[src/rtl/fifo_byte_packer_pkg.sv]
// Shared definitions for the byte FIFO and its read-side packer.
// The state encoding is also used by the write-side producer.
package fifo_byte_packer_pkg;

    localparam int FIFO_DATA_W = 8;
    localparam int FIFO_RD_LAT = 1;
    localparam int FIFO_DEPTH  = 8;
    localparam int FIFO_AW     = 3;

    typedef enum logic {
        ST_FILL = 1'b0,
        ST_HOLD = 1'b1
    } pack_state_e;

endpackage

[src/rtl/fifo_byte_packer.sv]
// Read-side consumer of syn_fifo: pops bytes and packs BYTES of them into one word,
// presented on a valid/ready port. A flush pulse emits whatever has been collected.
module fifo_byte_packer
    import fifo_byte_packer_pkg::*;
#(
    parameter int DATA_W = FIFO_DATA_W,
    parameter int BYTES  = 4,
    parameter int CNT_W  = 3
) (
    input  logic                      clk,
    input  logic                      rst,
    input  logic                      fifo_empty_i,
    input  logic [DATA_W-1:0]         fifo_data_i,
    output logic                      fifo_rd_en_o,
    input  logic                      flush_i,
    output logic [DATA_W*BYTES-1:0]   word_o,
    output logic [CNT_W-1:0]          word_bytes_o,
    output logic                      word_valid_o,
    input  logic                      word_ready_i
);

    localparam logic [CNT_W:0]   LP_BYTES = (CNT_W+1)'(BYTES);
    localparam logic [CNT_W-1:0] LP_LAST  = CNT_W'(BYTES - 1);

    pack_state_e              r_state;
    pack_state_e              w_state_nxt;
    logic [CNT_W-1:0]         r_cnt;
    logic                     r_rd_pend;
    logic                     r_flush_pend;
    logic [DATA_W*BYTES-1:0]  r_word;

    logic                     w_fill;
    logic                     w_capture;
    logic                     w_full;
    logic                     w_flush_done;
    logic                     w_accept;
    logic                     w_room;
    logic                     w_rd_en;
    logic                     w_valid;
    logic [BYTES-1:0]         w_lane_en;

    assign w_fill       = (r_state == ST_FILL);
    assign w_capture    = w_fill && r_rd_pend;
    assign w_full       = w_capture && (r_cnt == LP_LAST);
    // Flush completes only after any in-flight byte has landed.
    assign w_flush_done = w_fill && r_flush_pend && !r_rd_pend;
    assign w_accept     = (r_state == ST_HOLD) && word_ready_i;
    assign w_room       = (({1'b0, r_cnt} + (CNT_W+1)'(r_rd_pend)) < LP_BYTES);

    always_comb begin
        w_lane_en = '0;
        for (int k = 0; k < BYTES; k++) begin
            w_lane_en[k] = w_capture && (r_cnt == CNT_W'(k));
        end
    end

    // State register
    always_ff @(posedge clk) begin
        if (rst) begin
            r_state <= ST_FILL;
        end else begin
            r_state <= w_state_nxt;
        end
    end

    // Next-state logic
    always_comb begin
        w_state_nxt = r_state;
        case (r_state)
            ST_FILL: begin
                if (w_full || (w_flush_done && (r_cnt != '0))) begin
                    w_state_nxt = ST_HOLD;
                end
            end
            ST_HOLD: begin
                if (word_ready_i) begin
                    w_state_nxt = ST_FILL;
                end
            end
            default: w_state_nxt = ST_FILL;
        endcase
    end

    // Output logic
    always_comb begin
        w_rd_en = 1'b0;
        w_valid = 1'b0;
        case (r_state)
            ST_FILL: w_rd_en = !rst && !fifo_empty_i && !r_flush_pend && w_room;
            ST_HOLD: w_valid = 1'b1;
            default: begin
                w_rd_en = 1'b0;
                w_valid = 1'b0;
            end
        endcase
    end

    always_ff @(posedge clk) begin
        if (rst) begin
            r_cnt        <= '0;
            r_rd_pend    <= 1'b0;
            r_flush_pend <= 1'b0;
            r_word       <= '0;
        end else begin
            r_rd_pend <= w_rd_en;

            if (w_accept) begin
                r_cnt  <= '0;
                r_word <= '0;
            end else if (w_capture) begin
                r_cnt <= r_cnt + 1'b1;
                for (int k = 0; k < BYTES; k++) begin
                    if (w_lane_en[k]) begin
                        r_word[DATA_W*k +: DATA_W] <= fifo_data_i;
                    end
                end
            end

            // A word that fills in the flush cycle already carries everything collected.
            if (w_full || w_flush_done) begin
                r_flush_pend <= 1'b0;
            end else if (w_fill && flush_i) begin
                r_flush_pend <= 1'b1;
            end
        end
    end

    assign fifo_rd_en_o = w_rd_en;
    assign word_valid_o = w_valid;
    assign word_o       = r_word;
    assign word_bytes_o = w_valid ? r_cnt : '0;

endmodule
[config.mk]
export PLATFORM = asap7
export DESIGN_NAME = fifo_byte_packer
export DESIGN_NICKNAME = d
export VERILOG_FILES = /design/src/rtl/fifo_byte_packer_pkg.sv /design/src/rtl/fifo_byte_packer.sv
export SDC_FILE = /design/constraint.sdc
export NUM_CORES = 1
export LEC_CHECK = 0
export BUFFER_PORTS_ARGS = -buffer_cell BUFx2_ASAP7_75t_R
export CORE_ASPECT_RATIO = 0.5
export CORE_UTILIZATION = 31
export CORNER = BC
export DETAILED_ROUTE_END_ITERATION = 10
export GPL_ROUTABILITY_DRIVEN = 0
export HOLD_SLACK_MARGIN = 3.0
export PLACE_DENSITY = 0.59
export SYNTH_ARGS = -nofsm -noshare
export SYNTH_HDL_FRONTEND = slang
export SYNTH_SLANG_ARGS = --single-unit
export TNS_END_PERCENT = 5
[constraint.sdc]
# times in ps, capacitances in fF
create_clock -name clk -period 150 [get_ports clk]
set_input_delay 45 -clock clk [delete_from_list [all_inputs] [get_ports clk]]
set_output_delay 45 -clock clk [all_outputs]
set_load 5 [all_outputs]
---- Word-level counts from Yosys, hierarchy flattened ----
Cells that the tools add are included.
word-level totals
  input bits .............................. 13
  bits in registers ....................... 38
  logic and storage cells ................. 48
cells by class
  bitwise logic cells ..................... 1
  muxes and demuxes ....................... 6
  reduce and logical (&&, ||, !) cells .... 27
  add/sub/neg operators ................... 2
  eq/ne operators ......................... 3
  $lt $le $gt $ge ......................... 1
operators by type and width
  kind                                                         count
  logical AND 1 bit                                            13
  AND reduction 2 bit                                          4
  equality test 3 x 2 -> 1 bit (second input constant)         2
  adder 3 x 1 -> 4 bit                                         1
  logical NOT 1 bit                                            4
  less-than comparator 4 x 3 -> 1 bit (second input constant)  1
  2-to-1 mux 1 bit                                             4
  OR reduction 2 bit                                           2
  adder 3 x 1 -> 3 bit (second input constant)                 1
  equality test 3 x 1 -> 1 bit (second input constant)         1
  logical NOT 3 bit                                            1
  2-to-1 mux 3 bit                                             1
  nonzero test 3 bit                                           1
  logical OR 1 bit                                             2
  one-hot mux 1 bit (2 select lines)                           1
  inverter 1 bit                                               1

---- Logic depth before layout (Yosys ltp) ----
Gate-level depths: netlist of run 1.
  word-level depth ........................ 7
  depth in mapped cells ................... 7
  gate-level depth less buffers ........... 4

---- Worst setup path after synthesis of run 1 ----
No wires, ideal clock.
  path kind ............................... reg2reg
  start ................................... register r_state
  end ..................................... register r_word[30], in the netlist word_o[30]
  clock period less this slack ............ 173.7 ps
  slack ................................... -23.7 ps
  cell stages (with the launch flop) ...... 8
  library setup time ...................... 15.2 ps
  path buffers ............................ 3
  arrival ................................. 158.5 ps
  cells stage by stage .................... DFFHQNx1 > BUFx12f > INVx8 > OR5x1 > BUFx6f > BUFx12f > NAND2x1 > OA211x2
on the way
  cells in the longest elaborated chain, start to end .. 4
ends and longest elaborated chain
  element                         line                     text
  start: declaration              fifo_byte_packer.sv:25   pack_state_e r_state;
  start signal: assignment        fifo_byte_packer.sv:62   r_state <= w_state_nxt;
  inverter 1 bit                  --
  logical AND 1 bit               fifo_byte_packer.sv:43   assign w_capture = w_fill && r_rd_pend;
  logical AND 1 bit               fifo_byte_packer.sv:53   w_lane_en[k] = w_capture && (r_cnt == CNT_W'(k));
  AND reduction 2 bit (no line)   --
  end signal: indexed assignment  fifo_byte_packer.sv:114  r_word[DATA_W*k +: DATA_W] <= fifo_data_i;
  end: declaration                fifo_byte_packer.sv:30   logic [DATA_W*BYTES-1:0] r_word;
Parallel ways exist; a longest one is shown, timed or not.
A chain may end at the register's enable or synchronous reset.

---- Final worst setup path of run 1 ----
  start ................................... register r_state
  end ..................................... output port fifo_rd_en_o
on the way
  cells in the longest elaborated chain, start to end .. 1
ends and longest elaborated chain
  element           line                    text
  2-to-1 mux 1 bit  fifo_byte_packer.sv:88  case (r_state)
  end: declaration  fifo_byte_packer.sv:14  output logic fifo_rd_en_o,
Every way passes these cells.

==> impl_metrics.py, run 1 <==
metrics = {
    "clock_tree": {
        "insertion_delay_ps": 41,
        "cts_tree": "done",
        "cts-root-buf": "BUFx4",
        "cts_made_buffers": 5,
        "path_clk_slew_ps": 16,
        "cts_hold_buf": 0,
        "htreeDepth": 2,
        "clock_sinks": 38,
        "clock_path_buffers": 2,
    },
    "floorplan": {
        "die_w_um": 14.50,
        "die_h_um": 8.250,
        "core_area_um2": 73.77,
        "die_area_um2": 119.6,
        "initial_utilization_pct": 32.83,
        "rows": 22,
        "io_pins": 50,
    },
    "timing": {
        "finClkSkew_ps": 1.447,
        "setup_tns_ps": -809.1,
        "worst_pin_slew_ps": 38.18,
        "finalSetupViolCount": 73,
        "maxSlewViolCount": 0,
        "post-route-period-util_pct": 135.4,
        "hold_viol_final": 0,
        "fin_crit_ps": 203.1,
        "fmax_ghz": 4.923,
        "setup_ws_ps": -53.13,
        "max_slew_margin_pct": 88.07,
        "rsz0062_at_grt": "yes",
    },
    "drt": {
        "vias": 1749,
        "routed_via_density": 5.949,
        "first_pass_iters": 2,
        "dr.first_iter.drc_count": 49,
        "ant_nets": 0,
        "wl_um": 487,
        "routedWlPerCell_um": 1.656,
        "post-route-drc-count": 0,
    },
    "place": {
        "io_buffers": 49,
        "dp.cells": 283,
        "dpl.hpwl_um": 346.7,
        "place_ws_ps": -25.38,
    },
    "pwr": {
        "cellPowerDensity_nw_per_um2": 25700,
        "peakVddDrop_v": 0.007313,
        "p_leak_nw": 23.74,
    },
    "global_routing": {
        "grt_pass1_wl_um": 785,
        "overflow": 0,
        "grt_max_degree": 36,
        "first_global_vias": 1777,
        "track_usage_pct": 5.182,
    },
    "synth": {
        "yosys-top-cells-area": "DFFHQNx1 46%, OA211x2 16%, NAND2x1 13%, INVx1 6.7%, BUFx12f 3.3%",
        "syn_area_um2": 24.22,
        "synth_cells": 184,
        "yosysSeqAreaShare_pct": 45.76,
        "synth.ff_latch_count": 38,
        "synth_top_area_share_pct": 45.76,
        "syn_nets": 197,
        "synth.distinct_cells": 20,
        "avgSynthCellArea_um2": 0.1316,
        "yosys.area.top_type": "DFFHQNx1",
        "yosys_warnings": 1,
    },
    "layout": {
        "stdcell_count": 294,
        "drive_gt1_share_pct": 48.80,
        "n_antenna_cell": 0,
        "utilization_pct": 43.38,
        "nets": 263,
        "final_common_cell": "BUFx3",
        "layout_common_cells": "48 x BUFx3, 37 x INVx1, 37 x DFFHQNx1",
        "area_growth_pct": 32.15,
    },
    "run": {
        "maxCapViolations": 0,
    },
    "worst_setup_path": {
        "worst_path_max_delay_cell": "DFFHQNx1",
        "cp-endpoint": "fifo_rd_en_o",
        "r2r_cells": 7,
        "critical_path_class": "register to primary output",
        "cp_common_cell": "BUFx3",
        "path_buf_inv": 2,
        "reg2reg_slack_ps": -19,
        "worst_r2r_endpoint": "word_o[23]",
        "critPathArrivalTime_ps": 158,
        "startpoint_type": "register",
        "crit_required_ps": 105,
        "slowest_delay_ps": 40,
        "crit_start": "r_state",
        "crit_fanout": 2,
        "critical-path-top-delay-family": "simple AND/OR/NAND/NOR gates",
        "r2r_start": "r_state",
        "crit_chain": "BUFx3 > AND4x2 > AND3x1 > BUFx3",
        "crit_path_end_kind": "primary output",
        "path_depth": 4,
    },
    "worst_hold_path": {
        "min_from": "fifo_empty_i",
        "worstHoldPathType": "input port to register",
    },
    "outcome": {
        "violations": "negative setup slack",
        "run_status": "finished, violations left",
    },
}
[worst min-delay path by stage]
stage          cells past startpoint   endpoint
2_1_floorplan                      1    r_state
3_3_place_gp                       2  r_rd_pend
3_5_place_dp                       2  r_rd_pend
4_1_cts                            3  r_rd_pend
5_1_grt                            3  r_rd_pend
6_report                           3  r_rd_pend
[logic make-up (layout without fill, tap and decap cells)]
group	Yosys count	count (layout)	share of synthesized area, %
XOR/XNOR	1	1	0.6623
flip-flops	38	38	45.76
buffers and inverters	53	119	15.59
AND/OR/NAND/NOR	56	56	20.77
AO/OA/AOI/OAI	36	36	17.22
[cell usage after synthesis]
cell type,number
AO21x1,1
XNOR2x2,1
BUFx3,4
AND3x1,7
OA211x2,33
INVx1,37
NOR2x1,4
DFFHQNx1,38
OAI21x1,1
NAND2x1,35
OR3x1,3
OR5x1,2
BUFx6f,4
AOI21x1,1
BUFx2,4
INVx8,1
OR4x1,3
AND2x2,1
AND4x2,1
BUFx12f,3
[routing by layer]
metal	track usage (%)	wire length [µm]	vias up
M1	-	-	722
M2	10.19	186	885
M3	10.68	232	96
M4	1.721	30	46
M5	2.709	37	0
M6	0	0	0
M7	0	0	-
[stage by stage]
step | hold slack (ps) | cell area, µm² | power (mW)
after floorplan | 41.35 | 24.19 | 0.4977
after global placement | 49.66 | 29.19 | 0.5306
after detailed placement | 50.39 | 29.19 | 0.5315
after CTS | 19.23 | 31.70 | 0.8255
after global routing | 18.31 | 32.00 | 0.8416
final | 19.60 | 32.00 | 0.8223
[worst min-delay path, delay by kind of cell]
| kind | cells | cell delay (ps) |
|---|---|---|
| buffers and inverters | 2 | 16 |
| AND/OR/NAND/NOR | 1 | 12 |
[power by group]
group	internal [mW]	switching, mW	leakage (nW)	total [mW]
clock	0.170	0.126	0.837	0.295
combinational	0.0577	0.0599	16.6	0.118
sequential	0.399	0.0104	6.28	0.409
total	0.626	0.196	23.7	0.822
[area by class of cell]
class                           instances  area (µm²)
Fill cell                             373       41.77
Sequential cell                        38       11.10
Multi-Input combinational cell         93       9.535
Timing Repair Buffer                   74       7.348
Inverter                               38       1.764
Tap cell                               44       1.283
Clock buffer                            7      0.9769
[registers in the layout, summed over array words and instances, names as in the netlist]
name	cells
word_o	32
r_cnt	3
r_flush_pend	1
r_rd_pend	1
r_state	1
[repair_timing]
action / 4_1_cts / 5_1_grt
pin swaps: 8 / 5
gates resized for setup: 51 / 11
setup buffers: 4 / 1
setup endpoints to repair: 70 / 74
(Power assumes the default switching activity.)
==> inputs of run 2 (changes only) <==
--- a/config.mk
+++ b/config.mk
@@ -13,6 +13,7 @@
 export GPL_ROUTABILITY_DRIVEN = 0
 export HOLD_SLACK_MARGIN = 3.0
 export PLACE_DENSITY = 0.59
+export SETUP_SLACK_MARGIN = 10.0
 export SYNTH_ARGS = -nofsm -noshare
 export SYNTH_HDL_FRONTEND = slang
 export SYNTH_SLANG_ARGS = --single-unit
==> impl_metrics.py, run 2 (synthesis results as in run 1) <==
metrics = {
    "drt": {
        "first_pass_iters": 2,
        "post-route-drc-count": 0,
        "vias": 1752,
        "ant_nets": 0,
        "dr.first_iter.drc_count": 50,
        "routedWlPerCell_um": 1.656,
        "wl_um": 487,
        "routed_via_density": 5.959,
    },
    "layout": {
        "layout_common_cells": "48 x BUFx3, 37 x INVx1, 37 x DFFHQNx1",
        "nets": 263,
        "n_antenna_cell": 0,
        "largest_reg_flops": 32,
        "area_growth_pct": 32.15,
        "stdcell_count": 294,
        "final_common_cell": "BUFx3",
        "drive_gt1_share_pct": 48.80,
    },
    "clock_tree": {
        "cts-root-buf": "BUFx4",
        "cts_made_buffers": 5,
        "cts_tree": "done",
        "path_clk_slew_ps": 16,
        "insertion_delay_ps": 41,
        "htreeDepth": 2,
        "cts_hold_buf": 0,
        "clock_path_buffers": 2,
        "clock_sinks": 38,
    },
    "worst_setup_path": {
        "critical_path_class": "register to primary output",
        "crit_required_ps": 105,
        "worst_r2r_endpoint": "word_o[23]",
        "critPathArrivalTime_ps": 158,
        "reg2reg_slack_ps": -19,
        "crit_fanout": 2,
        "r2r_cells": 7,
        "crit_path_end_kind": "primary output",
        "r2r_start": "r_state",
        "startpoint_type": "register",
    },
    "place": {
        "dp.cells": 283,
        "place_ws_ps": -25.38,
        "dpl.hpwl_um": 346.7,
        "io_buffers": 49,
    },
    "timing": {
        "rsz0062_at_grt": "yes",
        "worst_pin_slew_ps": 38.18,
        "maxSlewViolCount": 0,
        "max_slew_margin_pct": 88.07,
        "fin_crit_ps": 203.1,
        "post-route-period-util_pct": 135.4,
        "finClkSkew_ps": 1.447,
        "setup_tns_ps": -809.7,
        "setup_ws_ps": -53.13,
        "finalSetupViolCount": 73,
        "fmax_ghz": 4.923,
        "hold_viol_final": 0,
    },
    "global_routing": {
        "grt_max_degree": 36,
        "overflow": 0,
        "grt_pass1_wl_um": 785,
        "first_global_vias": 1777,
        "track_usage_pct": 5.182,
    },
    "worst_hold_path": {
        "holdPathStages": 3,
        "holdPathEnd": "r_rd_pend",
        "min_from": "fifo_empty_i",
        "worstHoldPathType": "input port to register",
    },
    "pwr": {
        "p_total_uw": 822.2,
        "cellPowerDensity_nw_per_um2": 25690,
        "p_leak_nw": 23.74,
        "peakVddDrop_v": 0.007313,
    },
    "floorplan": {
        "rows": 22,
        "core_area_um2": 73.77,
        "initial_utilization_pct": 32.83,
        "die_h_um": 8.250,
        "die_w_um": 14.50,
        "io_pins": 50,
        "die_area_um2": 119.6,
    },
    "outcome": {
        "violations": "negative setup slack",
        "run_status": "finished, violations left",
    },
    "run": {
        "maxCapViolations": 0,
    },
}
## run 2: cell counts in the layout (fill, tap and decap cells not counted)
No cell type changed its count.
## run 2: what timing repair did
item | 4_1_cts | 5_1_grt
hold endpoints to repair | 0 | 0
setup endpoints to repair | 73 | 74
pin swaps | 8 | 5
setup buffers | 4 | 1
gates resized for setup | 51 | 10
## run 2: area by class of cell
cell class | count | area (µm²)
clock buffers | 7 | 0.9769
fillers | 373 | 41.77
inverters | 38 | 1.764
multi-input cells | 93 | 9.535
flip-flops and latches | 38 | 11.10
well taps | 44 | 1.283
repair buffers | 74 | 7.348
## run 2: critical path, stage by stage (launching register included)
cell	delay [ps]
DFFHQNx1	40
BUFx3	15
AND4x2	26
AND3x1	18
BUFx3	17
## run 2: worst max path at each step
stage / slack, ps / end / from / cells past startpoint
4_1_cts: -54 / fifo_rd_en_o / r_state / 4
5_1_grt: -58 / fifo_rd_en_o / r_state / 4
3_3_place_gp: -25 / fifo_rd_en_o / rst / 5
2_1_floorplan: -22 / word_o[14] / r_state / 7
3_5_place_dp: -25 / fifo_rd_en_o / rst / 5
6_report: -53 / fifo_rd_en_o / r_state / 4
## run 2: where the power goes
group	leakage [nW]	total, mW	switching, mW	internal [mW]
registers	6.28	0.409	0.0104	0.399
clock network	0.837	0.295	0.126	0.170
logic	16.6	0.118	0.0599	0.0577
## run 2: routing by layer
layer  up-vias  wire length (µm)  track usage [%]
M1         722                 -                -
M7           -                 0                0
M5           0                37            2.709
M6           0                 0                0
M4          46                31            1.721
M2         883               186            10.19
M3         101               231            10.68
## run 2: stage by stage
step | hold WS (ps) | utilization (%) | area, µm²
floorplan | 41.35 | - | 24.19
global placement | 49.66 | 39.57 | 29.19
detailed placement | 50.39 | 39.57 | 29.19
CTS | 19.23 | 42.96 | 31.70
global route | 18.31 | 43.38 | 32.00
finish | 19.60 | 43.38 | 32.00
